$ cat config.mk
export PLATFORM = ihp-sg13g2
export DESIGN_NAME = mem_access_stage
export DESIGN_NICKNAME = d
export VERILOG_FILES = /design/src/rtl/rv_pkg.sv /design/src/rtl/load_store_align.sv /design/src/rtl/mem_access_stage.sv
export SDC_FILE = /design/constraint.sdc
export NUM_CORES = 1
export LEC_CHECK = 0
export ABC_AREA = 1
export BUFFER_PORTS_ARGS = -buffer_cell sg13g2_buf_2
export CAP_MARGIN = 10
export CORE_AREA = 18 18 157 160
export CTS_BUF_LIST = sg13g2_buf_16
export CTS_CLUSTER_DIAMETER = 150
export DETAILED_ROUTE_END_ITERATION = 10
export DIE_AREA = 0 0 175 178
export PLACE_DENSITY = 0.89
export SYNTH_ARGS = -nofsm -noshare
export SYNTH_HDL_FRONTEND = slang
export SYNTH_SLANG_ARGS = --single-unit
$ cat constraint.sdc
create_clock -name clock -period 1.6 [get_ports clock]
set_clock_uncertainty 0.15 [all_clocks]
set_input_delay 0 -clock clock [delete_from_list [all_inputs] [get_ports clock]]
set_output_delay 0 -clock clock [all_outputs]
set_load 0.1 [all_outputs]
$ cat src/rtl/rv_pkg.sv
// Shared RV32 definitions for the memory-access stage: load/store size codes,
// the bus FSM state encoding and the datapath width.
package rv_pkg;

   localparam int XLEN = 32;

   localparam logic [2:0] F3_LB  = 3'b000;
   localparam logic [2:0] F3_LH  = 3'b001;
   localparam logic [2:0] F3_LW  = 3'b010;
   localparam logic [2:0] F3_LBU = 3'b100;
   localparam logic [2:0] F3_LHU = 3'b101;
   localparam logic [2:0] F3_SB  = 3'b000;
   localparam logic [2:0] F3_SH  = 3'b001;
   localparam logic [2:0] F3_SW  = 3'b010;

   typedef enum logic {
      IDLE = 1'b0,
      WAIT = 1'b1
   } mem_state_t;

endpackage

$ cat src/rtl/load_store_align.sv
// Combinational store lane/byte-enable generation, load extraction/extension and alignment check.
// Zero latency, no state; backpressure is handled entirely by the caller.
module load_store_align
   import rv_pkg::*;
(
   input  logic [2:0]  func3,
   input  logic [1:0]  addr,
   input  logic        is_store,
   input  logic [31:0] wdata,
   input  logic [31:0] rdata,
   output logic        aligned,
   output logic [3:0]  be,
   output logic [31:0] lane_wdata,
   output logic [31:0] load_data
);

   logic [7:0]  byte_sel;
   logic [15:0] half_sel;

   always_comb begin
      aligned = 1'b0;
      case (func3[1:0])
         2'b00:   aligned = 1'b1;
         2'b01:   aligned = ~addr[0];
         2'b10:   aligned = (addr == 2'b00);
         default: aligned = 1'b0;
      endcase
   end

   // Loads always fetch the whole word; only stores narrow the enables.
   always_comb begin
      be         = 4'b1111;
      lane_wdata = wdata;
      if (is_store) begin
         case (func3[1:0])
            2'b00: begin
               be         = 4'b0001 << addr;
               lane_wdata = {4{wdata[7:0]}};
            end
            2'b01: begin
               be         = 4'b0011 << {addr[1], 1'b0};
               lane_wdata = {2{wdata[15:0]}};
            end
            default: begin
               be         = 4'b1111;
               lane_wdata = wdata;
            end
         endcase
      end
   end

   always_comb begin
      byte_sel  = rdata[{addr, 3'b000} +: 8];
      half_sel  = addr[1] ? rdata[31:16] : rdata[15:0];
      load_data = rdata;
      case (func3)
         F3_LB:   load_data = {{24{byte_sel[7]}}, byte_sel};
         F3_LH:   load_data = {{16{half_sel[15]}}, half_sel};
         F3_LW:   load_data = rdata;
         F3_LBU:  load_data = {24'h000000, byte_sel};
         F3_LHU:  load_data = {16'h0000, half_sel};
         default: load_data = rdata;
      endcase
   end

endmodule

$ cat src/rtl/mem_access_stage.sv
// RISC-V M stage: data-memory bus FSM, MEM/WB register and branch resolution; zero-wait
// accesses complete in-cycle, otherwise stallM freezes upstream until ready or timeout.
module mem_access_stage
   import rv_pkg::*;
#(
   parameter int TIMEOUT = 255,
   parameter int XLEN    = 32
) (
   input  logic            clock,
   input  logic            reset,
   input  logic            memToRegM,
   input  logic            regWriteM,
   input  logic            memReadM,
   input  logic            memWriteM,
   input  logic            branchM,
   input  logic            alu_zeroM,
   input  logic [2:0]      func3M,
   input  logic [4:0]      write_regM,
   input  logic [XLEN-1:0] alu_outM,
   input  logic [XLEN-1:0] write_dataM,
   input  logic [XLEN-1:0] PC_M,
   output logic            pcSrcM,
   output logic [XLEN-1:0] branch_targetM,
   output logic            stallM,
   output logic            dmem_req,
   output logic            dmem_we,
   output logic [XLEN-1:0] dmem_addr,
   output logic [XLEN-1:0] dmem_wdata,
   output logic [3:0]      dmem_be,
   input  logic            dmem_ready,
   input  logic [XLEN-1:0] dmem_rdata,
   output logic            memToRegW,
   output logic            regWriteW,
   output logic [4:0]      write_regW,
   output logic [XLEN-1:0] dataReadW,
   output logic [XLEN-1:0] alu_outW,
   output logic            misalign_err,
   output logic            bus_err
);

   localparam logic [7:0] TMO_LAST = 8'(TIMEOUT - 1);

   mem_state_t  state, state_nxt;
   logic [7:0]  wait_cnt;
   logic        memop, aligned, req_raw, timeout, misalign, complete;
   logic [3:0]  be;
   logic [31:0] lane_wdata, load_data;

   load_store_align u_align (
      .func3      (func3M),
      .addr       (alu_outM[1:0]),
      .is_store   (memWriteM),
      .wdata      (write_dataM),
      .rdata      (dmem_rdata),
      .aligned    (aligned),
      .be         (be),
      .lane_wdata (lane_wdata),
      .load_data  (load_data)
   );

   assign memop    = memReadM | memWriteM;
   assign misalign = (state == IDLE) & memop & ~aligned;

   always_comb begin
      state_nxt = state;
      req_raw   = 1'b0;
      timeout   = 1'b0;
      case (state)
         IDLE: begin
            req_raw = memop & aligned;
            if (req_raw & ~dmem_ready)
               state_nxt = WAIT;
         end
         WAIT: begin
            req_raw = 1'b1;
            if (dmem_ready)
               state_nxt = IDLE;
            else if (wait_cnt == TMO_LAST) begin
               timeout   = 1'b1;
               state_nxt = IDLE;
            end
         end
         default: state_nxt = IDLE;
      endcase
   end

   // Request is qualified by reset so an in-flight access is dropped the instant reset asserts.
   assign dmem_req   = req_raw & reset;
   assign dmem_we    = dmem_req & memWriteM;
   assign dmem_be    = reset ? be : 4'b0000;
   assign dmem_addr  = {alu_outM[31:2], 2'b00};
   assign dmem_wdata = lane_wdata;
   assign complete   = dmem_req & dmem_ready;
   assign stallM     = dmem_req & ~dmem_ready & ~timeout;

   assign pcSrcM         = branchM & alu_zeroM;
   assign branch_targetM = PC_M;

   always_ff @(posedge clock or negedge reset) begin
      if (!reset) begin
         state    <= IDLE;
         wait_cnt <= 8'd0;
      end else begin
         state <= state_nxt;
         if (state == IDLE)
            wait_cnt <= 8'd0;
         else
            wait_cnt <= wait_cnt + 8'd1;
      end
   end

   always_ff @(posedge clock or negedge reset) begin
      if (!reset) begin
         memToRegW    <= 1'b0;
         regWriteW    <= 1'b0;
         write_regW   <= 5'd0;
         dataReadW    <= '0;
         alu_outW     <= '0;
         misalign_err <= 1'b0;
         bus_err      <= 1'b0;
      end else begin
         misalign_err <= misalign;
         bus_err      <= timeout;
         if (stallM | misalign | timeout) begin
            regWriteW <= 1'b0;
            memToRegW <= 1'b0;
         end else begin
            regWriteW  <= regWriteM;
            memToRegW  <= memToRegM;
            write_regW <= write_regM;
            alu_outW   <= alu_outM;
            if (memReadM & complete)
               dataReadW <= load_data;
         end
      end
   end

endmodule

$ cat ihp-sg13g2_excerpts/config.mk
# Excerpt of ihp-sg13g2/config.mk
# The design's config.mk overrides what is set with ?=.
export DONT_USE_CELLS += \
sg13g2_lgcp_1 \
sg13g2_sighold \
sg13g2_slgcp_1 \
sg13g2_dfrbp_2
export IO_PLACER_V ?= Metal2
export IO_PLACER_H ?= Metal3
export MIN_ROUTING_LAYER    ?= Metal2
export MAX_ROUTING_LAYER    ?= Metal5
$ cat ihp-sg13g2_excerpts/tech.lef
# Excerpt of ihp-sg13g2/lef/sg13g2_tech.lef
LAYER Metal1
  TYPE ROUTING ;
  DIRECTION HORIZONTAL ;
  PITCH 0.42 ;
  WIDTH 0.16 ;
END Metal1
LAYER Metal2
  TYPE ROUTING ;
  DIRECTION VERTICAL ;
  PITCH 0.48 ;
  WIDTH 0.20 ;
END Metal2
LAYER Metal3
  TYPE ROUTING ;
  DIRECTION HORIZONTAL ;
  PITCH 0.42 ;
  WIDTH 0.20 ;
END Metal3
LAYER Metal4
  TYPE ROUTING ;
  DIRECTION VERTICAL ;
  PITCH 0.48 ;
  WIDTH 0.20 ;
END Metal4
LAYER Metal5
  TYPE ROUTING ;
  DIRECTION HORIZONTAL ;
  PITCH 0.42 ;
  WIDTH 0.20 ;
END Metal5
# Excerpt of ihp-sg13g2/lef/sg13g2_stdcell.lef
SITE CoreSite
  CLASS CORE ;
  SIZE 0.48 BY 3.78 ;
END CoreSite
$ cat ihp-sg13g2_excerpts/setRC.tcl
# Excerpt of ihp-sg13g2/setRC.tcl
# kohm/um and pF/um, for estimates until the routed wires are extracted.
set_layer_rc -layer Metal2 -resistance 2.53519E-03 -capacitance 1.69121E-04
set_layer_rc -layer Metal3 -resistance 1.54329E-03 -capacitance 1.82832E-04
set_layer_rc -layer Metal4 -resistance 6.31424E-04 -capacitance 1.66454E-04
set_layer_rc -layer Metal5 -resistance 6.84051E-04 -capacitance 8.57431E-05
set_wire_rc -signal -resistance 2.07259E-03 -capacitance 1.73072E-04
set_wire_rc -clock -resistance 2.48603E-03 -capacitance 1.44812E-04
$ cat ihp-sg13g2_excerpts/cells.lib
/* Excerpt of the cell library that the flow read, with its values unchanged. Cells: for some kinds
   of gate, the type with the most instances after synthesis (run 1). Some cells of the worst setup
   path after synthesis (run 1) are included. Some of that path's arcs have their delay table, with
   only the index points near the path's slews and loads. Everything else is left out. */
/* ihp-sg13g2/lib/sg13g2_stdcell_typ_1p20V_25C.lib */
library (sg13g2_stdcell_typ_1p20V_25C) {
  delay_model : table_lookup;
  capacitive_load_unit (1,pf);
  leakage_power_unit : "1pW";
  time_unit : "1ns";
  voltage_unit : "1V";
  nom_temperature : 25;
  nom_voltage : 1.2;
  operating_conditions (sg13g2_stdcell_typ_1p20V_25C) {
    process : 1;
    temperature : 25;
    voltage : 1.2;
  }
  lu_table_template (TIMING_DELAY_7x7ds1) {
    variable_1 : input_net_transition;
    variable_2 : total_output_net_capacitance;
  }
  cell (sg13g2_buf_1) {
    area : 7.2576;
    cell_leakage_power : 110.317;
    pin (X) {
      direction : "output";
      function : "A";
      max_capacitance : 0.3;
    }
    pin (A) {
      direction : "input";
      capacitance : 0.00226339;
    }
  }
  cell (sg13g2_buf_4) {
    area : 14.5152;
    pin (X) {
      direction : "output";
      function : "A";
      max_capacitance : 1.2;
      timing () {
        related_pin : "A";
        timing_sense : positive_unate;
        timing_type : combinational;
        cell_fall (TIMING_DELAY_7x7ds1) {
          index_1 ("0.0186, 0.0966, 0.174, 0.3294");
          index_2 ("0.001, 0.0936");
          values ( \
            "0.0624446, 0.126646", \
            "0.0998451, 0.165055", \
            "0.124525, 0.191821", \
            "0.159644, 0.231784" \
          );
        }
      }
    }
    pin (A) {
      direction : "input";
      capacitance : 0.00370215;
    }
  }
  cell (sg13g2_dfrbpq_1) {
    area : 48.9888;
    cell_leakage_power : 510.516;
    pin (Q) {
      direction : "output";
      function : "IQ";
      max_capacitance : 0.3;
      timing () {
        related_pin : "CLK";
        timing_sense : non_unate;
        timing_type : rising_edge;
        cell_rise (TIMING_DELAY_7x7ds1) {
          index_1 ("0.0186, 0.0966, 0.174");
          index_2 ("0.001, 0.0234, 0.039");
          values ( \
            "0.156312, 0.221556, 0.264872", \
            "0.193883, 0.259702, 0.303134", \
            "0.219552, 0.28525, 0.328671" \
          );
        }
      }
    }
    pin (CLK) {
      direction : "input";
      capacitance : 0.00276968;
    }
    pin (D) {
      direction : "input";
      capacitance : 0.00141962;
    }
    pin (RESET_B) {
      direction : "input";
      capacitance : 0.00508666;
    }
    ff (IQ,IQN) {
      clear : "RESET_B'";
      clocked_on : "CLK";
      next_state : "D";
    }
  }
  cell (sg13g2_inv_1) {
    area : 5.4432;
    pin (Y) {
      direction : "output";
      function : "!(A)";
      max_capacitance : 0.3;
      timing () {
        related_pin : "A";
        timing_sense : negative_unate;
        timing_type : combinational;
        cell_rise (TIMING_DELAY_7x7ds1) {
          index_1 ("0.0186, 0.0966, 0.174");
          index_2 ("0.039, 0.0648, 0.108, 0.18");
          values ( \
            "0.128137, 0.199515, 0.318905, 0.518173", \
            "0.172342, 0.243951, 0.363448, 0.563548", \
            "0.211237, 0.285953, 0.405855, 0.604919" \
          );
        }
      }
    }
    pin (A) {
      direction : "input";
      capacitance : 0.00286745;
    }
  }
  cell (sg13g2_nand2_1) {
    area : 7.2576;
    cell_leakage_power : 81.2456;
    pin (Y) {
      direction : "output";
      function : "!(A*B)";
      max_capacitance : 0.3;
    }
    pin (A) {
      direction : "input";
      capacitance : 0.00288593;
    }
    pin (B) {
      direction : "input";
      capacitance : 0.00297812;
    }
  }
  cell (sg13g2_nand2_2) {
    area : 10.8864;
    pin (Y) {
      direction : "output";
      function : "!(A*B)";
      max_capacitance : 0.6;
      timing () {
        related_pin : "A";
        timing_sense : negative_unate;
        timing_type : combinational;
        cell_fall (TIMING_DELAY_7x7ds1) {
          index_1 ("0.0186, 0.0966, 0.174, 0.3294, 0.6408");
          index_2 ("0.001, 0.0468");
          values ( \
            "0.027759, 0.128487", \
            "0.0486642, 0.169885", \
            "0.0604594, 0.205843", \
            "0.0763355, 0.262417", \
            "0.099341, 0.346731" \
          );
        }
      }
    }
    pin (A) {
      direction : "input";
      capacitance : 0.00559162;
    }
    pin (B) {
      direction : "input";
      capacitance : 0.00571313;
    }
  }
  cell (sg13g2_nor2b_2) {
    area : 12.7008;
    pin (Y) {
      direction : "output";
      function : "!(A+!B_N)";
      max_capacitance : 0.6;
      timing () {
        related_pin : "A";
        timing_sense : negative_unate;
        timing_type : combinational;
        cell_rise (TIMING_DELAY_7x7ds1) {
          index_1 ("0.0186, 0.0966");
          index_2 ("0.078, 0.1296, 0.216");
          values ( \
            "0.257092, 0.405377, 0.653767", \
            "0.292557, 0.441398, 0.690123" \
          );
        }
      }
    }
    pin (A) {
      direction : "input";
      capacitance : 0.00567165;
    }
    pin (B_N) {
      direction : "input";
      capacitance : 0.00268047;
    }
  }
}
# Yosys cells after proc, flatten, opt, wreduce, memory -nomap -nowiden
# Cells that the tools add are included.
[op_classes]
add_sub_neg = 1
n_eq_ne = 6
shift = 3
mux = 19
bitwise = 20
n_reduce_logical = 4
[ops]
columns = ["op", "n"]
rows = [
  ["$pmux 32 s4", 1],
  ["$pmux 32 s2", 1],
  ["$mux 32", 1],
  ["$shiftx 32x6->8", 1],
  ["$mux 16", 1],
  ["$and 1x1->1", 11],
  ["$add 8x1->8 const B", 1],
  ["$eq 8x8->1 const B", 1],
  ["$mux 1", 8],
  ["$mux 4", 2],
  ["$mux 8", 1],
  ["$pmux 4 s2", 1],
  ["$eq 3x3->1 const B", 2],
  ["$not 1->1", 6],
  ["$logic_not 2->1", 2],
  ["$pmux 1 s2", 2],
  ["$shl 1x2->4 const A", 1],
  ["$shl 2x2->4 const A", 1],
  ["$eq 3x1->1 const B", 1],
  ["$logic_not 3->1", 1],
  ["$or 1x1->1", 3],
  ["$pmux 1 s3", 1],
  ["$eq 2x1->1 const B", 1],
  ["$eq 2x2->1 const B", 1],
  ["$reduce_and 2->1", 1],
]
[word_totals]
ff_bits = 82
in_bits = 145
elab_cells = 62

# Logic depth before layout (Yosys ltp)
# Gate-level depths: netlist (run 1).
[depth]
ltp_word = 11
depth_mapped = 12
ltp_nobuf = 9

# By module
# A second synthesis (run 1) with hierarchy kept.
[hier_totals]
hier_cells = 641
hier_area_um2 = 8652.3
[modules_own_cells]
columns = ["mod", "instances", "cells_each", "area_per_inst_um2", "seq_area_each_um2"]
rows = [
  ["mem_access_stage", 1, 430, 6751.4, 4017.1],
  ["load_store_align", 1, 211, 1900.9, 0.0],
]

# Worst setup path before layout (run 1)
# OpenSTA, ideal clock, no wires.
[synth_path]
kind = "flip-flop to output port"
startpoint = "register state"
endpoint = "output stallM"
t_arrival_ns = 1.402
slack_ns = 0.048
path_stages_with_launch = 9
path_buffers = 2
path_cell_list = "dfrbpq_1 > inv_4 > nand3_1 > nand2_2 > nor2b_2 > nand2_2 > buf_4 > buf_8 > inv_1"
[synth_via]
elab_chain_cells = 5
word_cells_on_any_way = 7
cone_classes = "2 x mux; 5 x bitwise"
[synth_rtl]
columns = ["element", "line", "text"]
rows = [
  ["start, declared", "mem_access_stage.sv:43", "mem_state_t state, state_nxt;"],
  ["start signal, assigned", "mem_access_stage.sv:104", "state <= state_nxt;"],
  ["$not 1->1", "n/a", ""],
  ["$pmux 1 s2 *", "mem_access_stage.sv:68", "case (state)"],
  ["$and 1x1->1 *", "mem_access_stage.sv:88", "assign dmem_req = req_raw & reset;"],
  ["via dmem_req", "mem_access_stage.sv:25", "output logic dmem_req,"],
  ["$and 1x1->1 * (2 in a row)", "mem_access_stage.sv:94", "assign stallM = dmem_req & ~dmem_ready & ~timeout;"],
  ["end, declared", "mem_access_stage.sv:24", "output logic stallM,"],
]
# Mark *: on every way through the listed nets, which the timed path passes. The rest lies on a longest branch.

# Worst setup path after layout (run 1)
[layout_path]
startpoint = "input memReadM"
endpoint = "output stallM"
[layout_via]
elab_chain_cells = 6
[layout_rtl]
columns = ["element", "line", "text"]
rows = [
  ["start, declared", "mem_access_stage.sv:13", "input logic memReadM,"],
  ["$or 1x1->1", "mem_access_stage.sv:61", "assign memop = memReadM | memWriteM;"],
  ["$and 1x1->1", "mem_access_stage.sv:70", "req_raw = memop & aligned;"],
  ["$pmux 1 s2", "mem_access_stage.sv:68", ""],
  ["$and 1x1->1", "mem_access_stage.sv:88", ""],
  ["$and 1x1->1 (2 in a row)", "mem_access_stage.sv:94", ""],
]
# Every way passes these cells.

# Cells and area after synthesis (run 1), for the excerpt's cell types
[synth_cell_usage]
columns = ["cell_type", "n", "total_area_um2"]
rows = [
  ["nand2_1", 208, 1509.6],
  ["dfrbpq_1", 82, 4017.1],
  ["buf_1", 76, 551.6],
  ["inv_1", 33, 179.6],
  ["buf_4", 9, 130.6],
  ["nand2_2", 6, 65.3],
  ["nor2b_2", 3, 38.1],
  ["types not in the excerpt (16)", 224, 2238.7],
  ["total", 641, 8730.6],
]

# Worst setup path after synthesis (run 1), arc by arc
# OpenSTA, ideal clock, no wires.
[synth_launch]
kind = "flip-flop to output port"
launch_clk_at_ns = 0.0000
[synth_path_arcs]
columns = ["cell_type", "pins", "edges", "input_slew_ns", "fanout", "load_cap_pF", "arc_delay_ns", "out_arrival_ns"]
rows = [
  ["dfrbpq_1", "CLK to Q", "rise to rise", 0.0000, 4, 0.0213, 0.2064, 0.2064],
  ["inv_4", "A to Y", "rise to fall", 0.0952, 7, 0.0234, 0.0523, 0.2587],
  ["nand3_1", "C to Y", "fall to rise", 0.0366, 3, 0.0144, 0.0787, 0.3374],
  ["nand2_2", "A to Y", "rise to fall", 0.0801, 2, 0.0084, 0.0630, 0.4004],
  ["nor2b_2", "A to Y", "fall to rise", 0.0478, 2, 0.1057, 0.3501, 0.7505],
  ["nand2_2", "A to Y", "rise to fall", 0.4433, 3, 0.0116, 0.1331, 0.8836],
  ["buf_4", "A to X", "fall to fall", 0.1071, 10, 0.0396, 0.1305, 1.0141],
  ["buf_8", "A to X", "fall to fall", 0.0468, 10, 0.0284, 0.0862, 1.1002],
  ["inv_1", "A to Y", "fall to rise", 0.0271, 1, 0.1000, 0.3016, 1.4019],
]
[synth_path_end]
t_arrival_ns = 1.4019
required_time_ns = 1.4500
slack_ns = 0.0481

==> impl_summary.md, run 1 <==
Power
The share of total power in the clock network is 0.262. The part of the total power dissipated in sequential elements is 0.390. The total leakage power is between 500 and 600 nW. The design internal power is 5.464 mW.

The power spent charging and discharging nets is ~3.1 mW. The switching fraction of total power is 0.3639. Of the total power, combinational logic draws 0.348. The highest ir drop seen on vdd is 18.03 mV. For this design the ratio of total power to cell area is roughly 640 nW/um2.

Route
The final antenna-violating net count is 0. The total Metal4 wirelength after detailed routing is roughly 1800 um. The amount of wire on Metal3 after detailed routing is approximately 12,000 um. The per-cell routed wire length is approximately 30 um. For this run, design rule violations remaining after detail routing come to 0. Across all layers, the routed design uses between 5,000 and 6,000 vias. The routed design has ~30,000 um of wire.

The first-pass detailed-route iteration total is 4. The number of design-rule violations left by the first detailed-router iteration is 341. The ratio of routed vias to standard cells is 5.591. After detailed routing, the wire length on Metal2 is between 15,000 and 20,000 um.

Setup path
The kind of end point of the critical path is a primary output. On the worst path, the slowest cell contributes a delay of roughly 0.36 ns. The worst setup path startpoint is memReadM. The critical path goes through dlygate4sd3_1 > buf_2 > nor2_1 > nand2_1 > nand2_2 > nor2b_2 > nand2_2 > buf_1 > buf_2 > inv_1 > buf_16. At the worst endpoint, the required time is 1.45 ns. The buffers plus inverters on the worst setup path is 6. The critical path class is in -> out. Data arrives at the worst endpoint at between 1 and 1.5 ns. The family of cells with the greatest summed delay on the critical path is buffers and inverters. The maximum fanout along the worst path is 8.

The kind of start point of the critical path is a primary input. The cell with the biggest individual delay on the critical path is sg13g2_dlygate4sd3_1. In this run the critical register-to-register path is launched from state.

Global routing
The number of global-route vias before repair came to 5,546. After global routing the overflow that remains totals 0. For this run, the total global-route usage over all layers was measured as 0.1278. The wire length of the first global-routing pass is roughly 44,000 um. The initial antenna violation count is 0. Entering global routing, the biggest net connects 17 pins.

Run status
The flow ran to the end, but the final reports show violations. The checks that failed: max-fanout violations.

Clocking
The number of buffers inserted during clock tree synthesis is 17. The CTS tree is done. The number of buffers on the longest clock path is 2. For this design, the sink count on the clock tree is between 80 and 90. At the later pin of the worst-skew pair, clock insertion delay measures approximately 0.21 ns. The H-tree was split into 4 levels. The root buffer cell is sg13g2_buf_16. After clock tree synthesis, the clock-pin slew on the worst setup and hold paths is approximately 0.02 ns.

Die
The total number of placement rows is 37. The initial standard-cell utilization of the core is 0.4500. The top-level I/O count is between 300 and 400. Measured along the x axis, the die boundary spans approximately 180 um. The flow inserted 0 tap cells. In this run the standard cell core region covers around 19,000 um2. The vertical die dimension is about 180 um. The die covers around 31,000 um2.

Place
At the placement stage, the worst setup path has a slack of roughly 0.09 ns. The count of buffers from port buffering is approximately 260. The placed standard-cell area is approximately 11,000 um2. The detailed-placement wirelength estimate is around 20,000 um.

The final weighted congestion of routability-driven global placement is 0.5949.

Timing
The number of max-fanout violations in the final report is 1. Setup violations remaining at the end of the flow were counted as 0. The tightest slew margin relative to the limit is 0.8200. The shortest period the worst path allows is approximately 1.5 ns. Final hold analysis gives a worst-case slack of 0.06098 ns.

Setup repair after global routing left no endpoint under its margin. The final hold violation count is 0. The measured slew at the worst slew-check pin is approximately 0.45 ns.

The final worst setup slack is around 0.13 ns. The final period utilization is 0.9200. The max-slew violation total from the final report was 0.

Summed over all failing endpoints, the final setup total negative slack is 0 ns. Derived from the worst setup path, the maximum achievable clock frequency is 0.6794 GHz.

Finish
The net count of the finished layout is between 1,000 and 1,500. Compared with the post-synthesis result, the final layout area differs by 53.62%. The share of post-route cells with drive strength above 1 is 0.3006. After routing the design area is 13,410 um2. The repair_antennas step left the layout with diodes totalling 0.

Synth
The average footprint of a synthesized cell is between 10 and 15 um2. The mapped cell area is approximately 8700 um2. In this run, distinct cell masters in the synthesized netlist total 23. In the synthesized netlist, the cells that appear most often are sg13g2_nand2_1 (208), sg13g2_dfrbpq_1 (82), sg13g2_buf_1 (76), sg13g2_nand3_1 (72), sg13g2_o21ai_1 (38). In the synthesized netlist the dominant register cell turns out to be sg13g2_dfrbpq_1. The biggest area contributor in the post-synthesis netlist is sg13g2_dfrbpq_1. For this run, the number of Yosys warnings is 1. The sequential-to-total area share from yosys stat is 0.4601.

Ranked by total cell area, the synthesized netlist is headed by sg13g2_dfrbpq_1 (46%), sg13g2_nand2_1 (17%), sg13g2_nand3_1 (7.5%), sg13g2_buf_1 (6.3%), sg13g2_o21ai_1 (3.9%). The number of cells produced by synthesis is approximately 640. Synthesis inferred 82 register bits. The share of synthesized area in the top cell type comes to 0.4601.

The most common cell in the synthesized netlist is sg13g2_nand2_1.

Flow run
The reported max-cap violation count is 0.

Worst hold path
The worst hold path class is in -> reg. The worst min-delay path startpoint is func3M[1].
[kinds of logic after synthesis]
group | Yosys count | share of synthesized area
compound gates | 61 | 0.06501
mux | 8 | 0.01663
buf+inv | 144 | 0.1424
simple gates | 345 | 0.3151
other cells | 1 | 0.0008313
flops | 82 | 0.4601
[cell type report]
cell class / count / area [um2]
Fill cell: 872 / 5989
Timing Repair Buffer: 442 / 4837
Inverter: 37 / 230.4
Clock buffer: 17 / 771.1
Sequential cell: 82 / 4019
Tie cell: 2 / 14.52
Clock inverter: 14 / 76.20
Multi-Input combinational cell: 414 / 3464
[final timing paths]
check | to | slack (ns) | depth (start not counted)
max | stallM | 0.13 | 11
min reg2reg | alu_outW[30] | 0.14 | 2
min in group asynchronous | wait_cnt[1] | 0.24 | 2
min | dataReadW[30] | 0.06 | 5
max in group asynchronous | alu_outW[15] | 0.38 | 5
max reg2reg | alu_outW[22] | 0.14 | 12
[power groups by stage]
stage          Clock (mW)  Combinational, mW  Sequential [mW]
3_3_place_gp            0               2.60             3.34
2_1_floorplan           0              0.971             4.53
4_1_cts              2.26               2.96             3.34
5_1_grt              2.36               3.09             3.38
6_report             2.25               2.99             3.35
3_5_place_dp            0               2.63             3.35
[registers in the layout, summed over array words and instances (netlist names)]
signal / flops
alu_outW: 32
dataReadW: 32
wait_cnt: 8
write_regW: 5
bus_err: 1
memToRegW: 1
misalign_err: 1
regWriteW: 1
state: 1
[through the flow]
step                      utilization  cells  power, mW
final                          0.6913   1008      8.592
after global routing           0.6913   1008      8.831
after CTS                      0.6910   1008      8.564
after detailed placement       0.5548    867      5.981
after global placement         0.5544    866      5.944
after floorplan                     -    642      5.497
[worst min-delay path, stage by stage]
cell,delay (ns)
sg13g2_buf_2,0.13
sg13g2_nand2_1,0.06
sg13g2_nand3_1,0.09
sg13g2_nand2_1,0.05
sg13g2_nand2_1,0.05
[metal layers]
| metal | vias up | track usage | part of all wire |
|---|---|---|---|
| Metal1 | 2759 | - | - |
| Metal4 | 0 | 0.01054 | 0.060 |
| Metal3 | 253 | 0.1768 | 0.40 |
| Metal5 | - | 0 | 0 |
| Metal2 | 2624 | 0.3481 | 0.54 |
[cells in the final DEF (no fill, tap or decap)]
| master | netlist | layout |
|---|---|---|
| sg13g2_inv_4 | 3 | 3 |
| sg13g2_nand2_2 | 6 | 6 |
| sg13g2_mux2_1 | 8 | 8 |
| sg13g2_a22oi_1 | 8 | 8 |
| sg13g2_buf_2 | 13 | 258 |
| sg13g2_inv_1 | 33 | 47 |
| sg13g2_nand3_1 | 72 | 72 |
| sg13g2_nand2b_1 | 15 | 15 |
| sg13g2_nor3_1 | 5 | 5 |
| sg13g2_nor2b_1 | 5 | 5 |
| sg13g2_nand2_1 | 208 | 208 |
| sg13g2_and2_1 | 2 | 2 |
| sg13g2_dlygate4sd3_1 | 0 | 110 |
| sg13g2_nor2b_2 | 3 | 3 |
| sg13g2_tielo | 1 | 2 |
| sg13g2_o21ai_1 | 38 | 38 |
| sg13g2_nor2_2 | 8 | 8 |
| sg13g2_buf_1 | 76 | 68 |
| sg13g2_nor2_1 | 21 | 21 |
| sg13g2_dfrbpq_1 | 82 | 81 |
| sg13g2_buf_8 | 9 | 3 |
| sg13g2_dfrbpq_2 | 0 | 1 |
| sg13g2_a21oi_1 | 15 | 15 |
| sg13g2_inv_8 | 1 | 1 |
| sg13g2_buf_16 | 0 | 20 |
[what timing repair did]
item / CTS / global route
setup buffers: 0 / 0
gates resized for setup: 0 / 3
endpoints found under the hold margin: 107 / 0
hold buffers: 110 / 0
setup endpoints to repair: 0 / 9
Note: power is estimated with default switching activity, not from simulation.
==> run 2: changes to the inputs <==
--- a/config.mk
+++ b/config.mk
@@ -5,15 +5,13 @@
 export SDC_FILE = /design/constraint.sdc
 export NUM_CORES = 1
 export LEC_CHECK = 0
-export ABC_AREA = 1
 export BUFFER_PORTS_ARGS = -buffer_cell sg13g2_buf_2
-export CAP_MARGIN = 10
-export CORE_AREA = 18 18 157 160
+export CORE_AREA = 18 18 156 159
 export CTS_BUF_LIST = sg13g2_buf_16
 export CTS_CLUSTER_DIAMETER = 150
 export DETAILED_ROUTE_END_ITERATION = 10
-export DIE_AREA = 0 0 175 178
-export PLACE_DENSITY = 0.89
+export DIE_AREA = 0 0 174 177
+export PLACE_DENSITY = 0.88
 export SYNTH_ARGS = -nofsm -noshare
 export SYNTH_HDL_FRONTEND = slang
 export SYNTH_SLANG_ARGS = --single-unit
==> impl_summary.md, run 2 <==
Setup path
The worst-case register-to-register setup slack was 0.13 ns (was 0.14 ns). The worst setup path startpoint is alu_outM[0] (was memReadM). The critical path arrival is 1.43 ns (was 1.32 ns). The critical path data required time is 1.54 ns (was 1.45 ns).

The maximum fanout along the worst path is 8 (unchanged). The critical path capture point is dataReadW[21] (was stallM). The worst-case reg-to-reg path depth is 8 (was 12). The source of the worst register-to-register timing path is wait_cnt[6] (was state). The critical path class was in -> reg (was in -> out). The kind of start point of the critical path is a primary input (unchanged).

The kind of end point of the critical path is a flop (was primary output). The reg-to-reg endpoint is alu_outW[19] (was alu_outW[22]).

Finish
The share of post-route cells with drive strength above 1 is 0.3280 (was 0.3006). The number of cells in the finished layout apart from fillers was 869 (was 1,008). The net count of the finished layout is 1,002 (was 1,141).

The area growth from synthesis to final layout is 55.52% (was 53.62%). The fill cell total of the finished layout is 903 (was 872). The area occupied by registers is 4017 um2 (was 4019 um2).

Largest registers: alu_outW (32), dataReadW (32), wait_cnt (8) (unchanged). The post-route cell area is 12,990 um2 (was 13,410 um2). The number of antenna diodes was 0 (unchanged). The leading cell type in the layout, fill and taps excluded is sg13g2_buf_2 (unchanged).

Most used cells in the layout excluding fill and tap cells: sg13g2_buf_2 (261), sg13g2_dlygate4sd3_1 (107), sg13g2_dfrbpq_1 (82), sg13g2_buf_1 (76), sg13g2_mux2_1 (56) (was sg13g2_buf_2 (258), sg13g2_nand2_1 (208), sg13g2_dlygate4sd3_1 (110), sg13g2_dfrbpq_1 (81), sg13g2_nand3_1 (72)). The combined area of the multi-input logic cells is 3331 um2 (was 3464 um2).

Run status
Failing checks: max-fanout violations (unchanged). Status: finished with violations (unchanged).

Die
The area of the die is 30,800 um2 (was 31,150 um2). The initial standard-cell utilization of the core was 0.4334 (was 0.4500). The placeable core area is 19,270 um2 (was 19,400 um2).

The total number of placement rows is 37 (unchanged). The tap cell instance count is 0 (unchanged). The top-level I/O count came to 322 (unchanged).

The die extent in x is 174 um (was 175 um). The vertical die dimension came to 177 um (was 178 um).

Power
The highest ir drop seen on vdd came to 7.989 mV (was 18.03 mV). The power density of the placed cells came to 640.7 nW/um2 (was 640.6 nW/um2). The total leakage power is 517.0 nW (was 511.7 nW).

Route
The first-pass detailed-route iteration total is 4 (unchanged). The amount of wire on Metal3 after detailed routing is 10,140 um (was 12,010 um). The total via count in the routed design is 4,894 (was 5,636). The number of design-rule violations left by the first detailed-router iteration is 346 (was 341). The total Metal4 wirelength after detailed routing was 1324 um (was 1837 um). The ratio of routed vias to standard cells is 5.632 (was 5.591). The number of DRC violations after detailed routing is 0 (unchanged). The per-cell routed wire length is 31.53 um (was 30.15 um). The final antenna-violating net count is 0 (unchanged). The wire length on Metal2 was 15,880 um (was 16,540 um).

The wire length reported by the detailed router is 27,400 um (was 30,390 um).

Synth
The most instantiated flip-flop cell in the synthesis netlist is sg13g2_dfrbpq_1 (unchanged). The xor and xnor fraction of the mapped netlist area is 0.01217 (was 0). The portion of netlist area occupied by mux cells is 0.1263 (was 0.01663). The leading cell type by number of instances after synthesis is sg13g2_buf_1 (was sg13g2_nand2_1). Top post-synthesis cells by area: sg13g2_dfrbpq_1 (48%), sg13g2_mux2_1 (12%), sg13g2_buf_1 (8.0%), sg13g2_a21oi_1 (5.0%), sg13g2_nand2_1 (4.6%) (was sg13g2_dfrbpq_1 (46%), sg13g2_nand2_1 (17%), sg13g2_nand3_1 (7.5%), sg13g2_buf_1 (6.3%), sg13g2_o21ai_1 (3.9%)). The basic-gate share of the synthesized area counting and, or, nand and nor cells was 0.1263 (was 0.3151). The post-synthesis compound-gate area fraction came to 0.1340 (was 0.06501). The sequential-to-total area share from yosys stat is 0.4811 (was 0.4601). The main combinational cell family by area after synthesis is compound AO/OA/AOI/OAI gates (was simple AND/OR/NAND/NOR gates). The mapped cell area came to 8350 um2 (was 8731 um2).

The area share of the largest cell type after synthesis is 0.4811 (was 0.4601). The largest area contributor in the synthesized netlist is sg13g2_dfrbpq_1 (unchanged). The average footprint of a synthesized cell came to 16.83 um2 (was 13.62 um2). Top post-synthesis cells by count: sg13g2_buf_1 (92), sg13g2_dfrbpq_1 (82), sg13g2_mux2_1 (56), sg13g2_nand2_1 (53), sg13g2_a21oi_1 (46) (was sg13g2_nand2_1 (208), sg13g2_dfrbpq_1 (82), sg13g2_buf_1 (76), sg13g2_nand3_1 (72), sg13g2_o21ai_1 (38)).

The number of cells produced by synthesis is 496 (was 641). The distinct cell type count after synthesis is 32 (was 23). The synthesis warning total is 1 (unchanged). The total of flip-flops plus latches after synthesis is 82 (unchanged).

Timing
The number of max-fanout violations in the final report came to 1 (unchanged). The max-slew violation total from the final report is 0 (unchanged). The shortest period the worst path allows was 1.491 ns (was 1.472 ns). The final hold violation count is 0 (unchanged).

The tightest slew margin relative to the limit is 0.8217 (was 0.8200). The timing-limited maximum frequency was 0.6707 GHz (was 0.6794 GHz). RSZ-0062 raised after global routing: false (unchanged).

The tightest hold margin was 0.04154 ns (was 0.06098 ns). The final period utilization came to 0.9318 (was 0.9200). The measured slew at the worst slew-check pin came to 0.4471 ns (was 0.4514 ns). The final worst setup slack is 0.1091 ns (was 0.1280 ns). The count of final setup violators is 0 (unchanged).

Clocking
The CTS tree is done (unchanged). The root buffer cell is sg13g2_buf_16 (unchanged). The number of buffers inserted during clock tree synthesis is 17 (unchanged). The H-tree depth is 4 (unchanged).

The clock latency reported for the late side of the worst-skew pair came to 0.21 ns (about the same). The CTS sink count was 82 (unchanged). The clock slew at the register clock pins of the worst setup and hold paths is 0.02 ns (about the same).

The number of buffers on the longest clock path is 2 (unchanged).

Global routing
The initial antenna violation count was 0 (unchanged). The global-route congestion overflow total is 0 (unchanged). The largest net degree at the start of global routing is 17 (unchanged). The number of global-route vias before repair is 4,964 (was 5,546).

The total global routing track utilization is 0.1152 (was 0.1278). The wire length of the first global-routing pass is 39,320 um (was 43,650 um).

Flow run
The reported max-cap violation count is 0 (unchanged).

Place
The number of placed instances, taps included was 727 (was 867). The final weighted congestion of routability-driven global placement was 0.6002 (was 0.5949). The detailed-placement wirelength estimate is 19,130 um (was 20,490 um). The placed standard-cell area was 10,340 um2 (was 10,760 um2).

The count of buffers from port buffering was 255 (unchanged). The worst slack at placement is -0.3948 ns (was 0.09032 ns).

Worst hold path
The worst min-delay path startpoint is memReadM (was func3M[1]). The worst hold path class is in -> reg (unchanged).
==> run 2: how the worst min path moves through the flow <==
| stage | endpoint | cells after the start | slack [ns] |
|---|---|---|---|
| finish | misalign_err | 6 | 0.04 |
| detailed placement | branch_targetM[0] | 0 | -0.15 |
| CTS | misalign_err | 6 | 0.02 |
| global placement | branch_targetM[0] | 0 | -0.15 |
| global route | misalign_err | 6 | 0.06 |
| floorplan | state | 1 | -0.09 |
==> run 2: power by group <==
part           switching, mW  internal [mW]
Combinational           2.10          0.698
Sequential             0.121           3.18
Clock                  0.670           1.56
Total                   2.89           5.43
==> run 2: worst max-delay path, stage by stage <==
cell and delay, ns:
sg13g2_dlygate4sd3_1 0.36, sg13g2_buf_2 0.10, sg13g2_buf_2 0.11, sg13g2_nor2_1 0.12, sg13g2_mux2_1 0.18, sg13g2_nand3b_1 0.05, sg13g2_buf_4 0.11, sg13g2_buf_1 0.15
sg13g2_a21oi_1 0.11, sg13g2_a21o_1 0.13
==> run 2: cell type report <==
cell class              count  area share
repair buffers            447      0.3627
flip-flops and latches     82      0.3093
multi-input cells         295      0.2565
clock buffers              17     0.05938
clock inverters            14    0.005868
inverters                  12    0.005030
tie cells                   2    0.001118
==> run 2: per-stage QoR <==
| step | utilization | power [mW] | TNS (ns) |
|---|---|---|---|
| after detailed placement | 0.5368 | 5.770 | -7.979 |
| after global routing | 0.6740 | 8.540 | 0 |
| after global placement | 0.5364 | 5.732 | -4.699 |
| after floorplan | - | 5.353 | 0 |
| after CTS | 0.6727 | 8.325 | 0 |
| final | 0.6740 | 8.320 | 0 |
==> run 2: per-layer routing <==
metal   GRT usage  vias up  part of all wire
Metal5          0        -            0.0018
Metal4   0.006427        6             0.048
Metal3     0.1519      211              0.37
Metal2     0.3267     2248              0.58
Metal1          -     2429                 -
==> run 2: kinds of logic (layout without fill, tap and decap cells) <==
kind of cell / count (synthesis) / after routing
other: 1 / 2
and+or+nand+nor: 123 / 123
DFF: 82 / 82
xor gates and xnor gates: 7 / 7
muxes: 57 / 57
AOI/OAI and AO/OA: 108 / 108
buffers and inverters: 118 / 490
==> run 2: what timing repair did <==
item,CTS,global route
pin swaps,1,0
hold endpoints to repair,105,0
gates resized for setup,0,2
hold buffers,107,0
setup buffers,2,2
endpoints found under the setup margin,37,12
==> run 3: changes to the inputs <==
--- a/config.mk
+++ b/config.mk
@@ -5,13 +5,14 @@
 export SDC_FILE = /design/constraint.sdc
 export NUM_CORES = 1
 export LEC_CHECK = 0
-export BUFFER_PORTS_ARGS = -buffer_cell sg13g2_buf_2
-export CORE_AREA = 18 18 156 159
+export ABC_AREA = 1
+export CORE_AREA = 18 18 152 155
 export CTS_BUF_LIST = sg13g2_buf_16
 export CTS_CLUSTER_DIAMETER = 150
 export DETAILED_ROUTE_END_ITERATION = 10
-export DIE_AREA = 0 0 174 177
-export PLACE_DENSITY = 0.88
+export DIE_AREA = 0 0 170 173
+export DONT_BUFFER_PORTS = 1
+export PLACE_DENSITY = 0.73
 export SYNTH_ARGS = -nofsm -noshare
 export SYNTH_HDL_FRONTEND = slang
 export SYNTH_SLANG_ARGS = --single-unit
==> impl_summary.md, run 3 (synthesis results as in run 1) <==
Timing
The max-slew violation total from the final report is 0 (unchanged). The count of final setup violators came to 0 (unchanged). The final worst setup slack is 0.04188 ns (was 0.1091 ns). The measured slew at the worst slew-check pin is 0.4812 ns (was 0.4471 ns). The number of max-fanout violations in the final report was 1 (unchanged). The shortest period the worst path allows was 1.558 ns (was 1.491 ns). The final period utilization is 0.9738 (was 0.9318).

The total negative setup slack came to 0 ns (unchanged). The timing-limited maximum frequency is 0.6418 GHz (was 0.6707 GHz). The tightest hold margin is -0.2533 ns (was 0.04154 ns). The final hold violation count came to 85 (was 0). The tightest slew margin relative to the limit is 0.8081 (was 0.8217).

Clocking
The number of buffers inserted during clock tree synthesis is 17 (unchanged). The CTS tree was done (unchanged). The clock slew at the register clock pins of the worst setup and hold paths was 0.03 ns (was 0.02 ns). The H-tree depth is 4 (unchanged). The root buffer cell is sg13g2_buf_16 (unchanged). The number of buffers on the longest clock path came to 2 (unchanged). The CTS sink count came to 82 (unchanged). The clock latency reported for the late side of the worst-skew pair is 0.21 ns (about the same).

Power
The highest ir drop seen on vdd is 4.652 mV (was 7.989 mV). The power density of the placed cells is 692.1 nW/um2 (was 640.7 nW/um2). The total leakage power came to 500.1 nW (was 517.0 nW).

Setup path
The critical path data required time is 1.54 ns (about the same). The maximum fanout along the worst path came to 5 (was 8). The cell with the biggest individual delay on the critical path is sg13g2_dlygate4sd3_1 (unchanged). Cell breakdown of the critical path: dlygate4sd3_1 > nand2_1 > nand2_1 > nor2b_2 > nor2b_2 > nand3_1 > buf_4 > buf_2 > nand3_1 > dlygate4sd3_1 > nand2_1 > nand2_1 (was dlygate4sd3_1 > buf_2 > buf_2 > nor2_1 > mux2_1 > nand3b_1 > buf_4 > buf_1 > a21oi_1 > a21o_1). The kind of end point of the critical path is a flop (unchanged). The critical path class was in -> reg (unchanged). The critical path arrival was 1.50 ns (was 1.43 ns).

The maximum cell stage delay along the critical path came to 0.41 ns (was 0.36 ns). The most frequent cell on the critical path is sg13g2_nand2_1 (was sg13g2_buf_2). The kind of start point of the critical path is a primary input (unchanged).

Die
The initial standard-cell utilization of the core is 0.4808 (was 0.4334). The total number of placement rows is 36 (was 37). The top-level I/O count came to 322 (unchanged). The tap cell instance count is 0 (unchanged). The die extent in x came to 170 um (was 174 um). The area of the die came to 29,410 um2 (was 30,800 um2). The placeable core area is 18,160 um2 (was 19,270 um2). The vertical die dimension came to 173 um (was 177 um).

Place
The detailed-placement wirelength estimate came to 16,430 um (was 19,130 um). The count of buffers from port buffering is 0 (was 255). The worst slack at placement came to 0.1833 ns (was -0.3948 ns). The final weighted congestion of routability-driven global placement is 0.6189 (was 0.6002).

The number of placed instances, taps included came to 669 (was 727).

Route
The number of DRC violations after detailed routing came to 0 (unchanged). The amount of wire on Metal3 after detailed routing was 12,270 um (was 10,140 um). The number of design-rule violations left by the first detailed-router iteration came to 355 (was 346).

The final antenna-violating net count is 0 (unchanged). The per-cell routed wire length came to 32.71 um (was 31.53 um). The first-pass detailed-route iteration total came to 4 (unchanged).

The total Metal4 wirelength after detailed routing is 1807 um (was 1324 um). The wire length reported by the detailed router is 27,810 um (was 27,400 um). The total via count in the routed design is 5,254 (was 4,894).

The wire length on Metal2 is 13,720 um (was 15,880 um). The ratio of routed vias to standard cells is 6.181 (was 5.632).

Global routing
The wire length of the first global-routing pass is 40,330 um (was 39,320 um). The global-route congestion overflow total came to 0 (unchanged). The initial antenna violation count is 0 (unchanged).

The largest net degree at the start of global routing came to 86 (was 17). The number of global-route vias before repair is 5,091 (was 4,964). The total global routing track utilization is 0.1210 (was 0.1152).

Finish
The number of cells in the finished layout apart from fillers is 850 (was 869). The net count of the finished layout was 983 (was 1,002). Largest registers: alu_outW (32), dataReadW (32), wait_cnt (8) (unchanged). The number of antenna diodes came to 0 (unchanged).

The share of post-route cells with drive strength above 1 is 0.07176 (was 0.3280). Most used cells in the layout excluding fill and tap cells: sg13g2_nand2_1 (208), sg13g2_dlygate4sd3_1 (147), sg13g2_buf_1 (114), sg13g2_dfrbpq_1 (82), sg13g2_nand3_1 (72) (was sg13g2_buf_2 (261), sg13g2_dlygate4sd3_1 (107), sg13g2_dfrbpq_1 (82), sg13g2_buf_1 (76), sg13g2_mux2_1 (56)). The leading cell type in the layout, fill and taps excluded is sg13g2_nand2_1 (was sg13g2_buf_2). The area growth from synthesis to final layout is 38.05% (was 55.52%).

Flow run
The reported max-cap violation count came to 0 (unchanged).

Run status
Status: finished with violations (unchanged). Failing checks: negative hold slack, max-fanout violations (was max-fanout violations).

Worst hold path
The worst hold path class is in -> async (was in -> reg).
run 3: cell types whose count changed in the layout (fill, tap and decap cells not counted), sizes merged, moves of 11 or more:
cell,delta
buf,-204
nand2,+161
nand3,+62
mux2,-48
dlygate4sd3,+40
a21oi,-32
inv,+25
a21o,-17
nor2,+15
nand2b,+13
o21ai,+12
a221oi,-11
and2,-11
run 3: report_power, final:
part | switching, mW | total, mW | internal [mW]
Clock | 0.697 | 2.26 | 1.56
Sequential | 0.160 | 3.38 | 3.22
Combinational | 2.18 | 2.71 | 0.532
Total | 3.04 | 8.34 | 5.31
run 3: layer usage:
layer / track usage / part of all wire
Metal2: 0.3047 / 0.49
Metal5: 0 / 0.00014
Metal3: 0.1843 / 0.44
Metal4: 0.008027 / 0.065
run 3: worst max-delay path: cells and delay by family:
family	cells	cell delay (ns)
AND/OR/NAND/NOR	8	0.46
buffers and inverters	4	1.01
run 3: final timing paths:
kind                                start       endpoint  slack, ns  cells after the start
max in group asynchronous           reset   alu_outW[27]       1.48                      0
setup reg to reg                    state   alu_outW[22]       0.14                     10
hold / removal                      reset  dataReadW[28]      -0.25                      0
hold reg to reg              alu_outW[12]   alu_outW[12]       0.14                      2
min in group clock            alu_outM[1]  dataReadW[11]      -0.02                      5
setup / recovery           dmem_rdata[23]  dataReadW[14]       0.04                     12
run 3: area by class of cell:
class	count	area (um2)
clock buffer	17	771.1
clock inverter	14	76.20
fill	833	6105
inverter	37	230.4
multi-input combinational	414	3467
sequential	82	4017
tie	2	14.52
timing repair buffer	284	3476
run 3: metrics by stage:
stage | instance area [um2] | util | total power [mW]
floorplan | 8738 | - | 5.497
global placement | 8753 | 0.4820 | 5.444
detailed placement | 8753 | 0.4820 | 5.471
CTS | 11940 | 0.6573 | 8.303
global route | 12050 | 0.6638 | 8.569
finish | 12050 | 0.6638 | 8.341
run 3: timing repair:
item / CTS / global route
setup buffers: 0 / 2
hold buffers: 143 / 5
gates resized for setup: 0 / 9
setup endpoints to repair: 0 / 10
hold endpoints to repair: 226 / 86
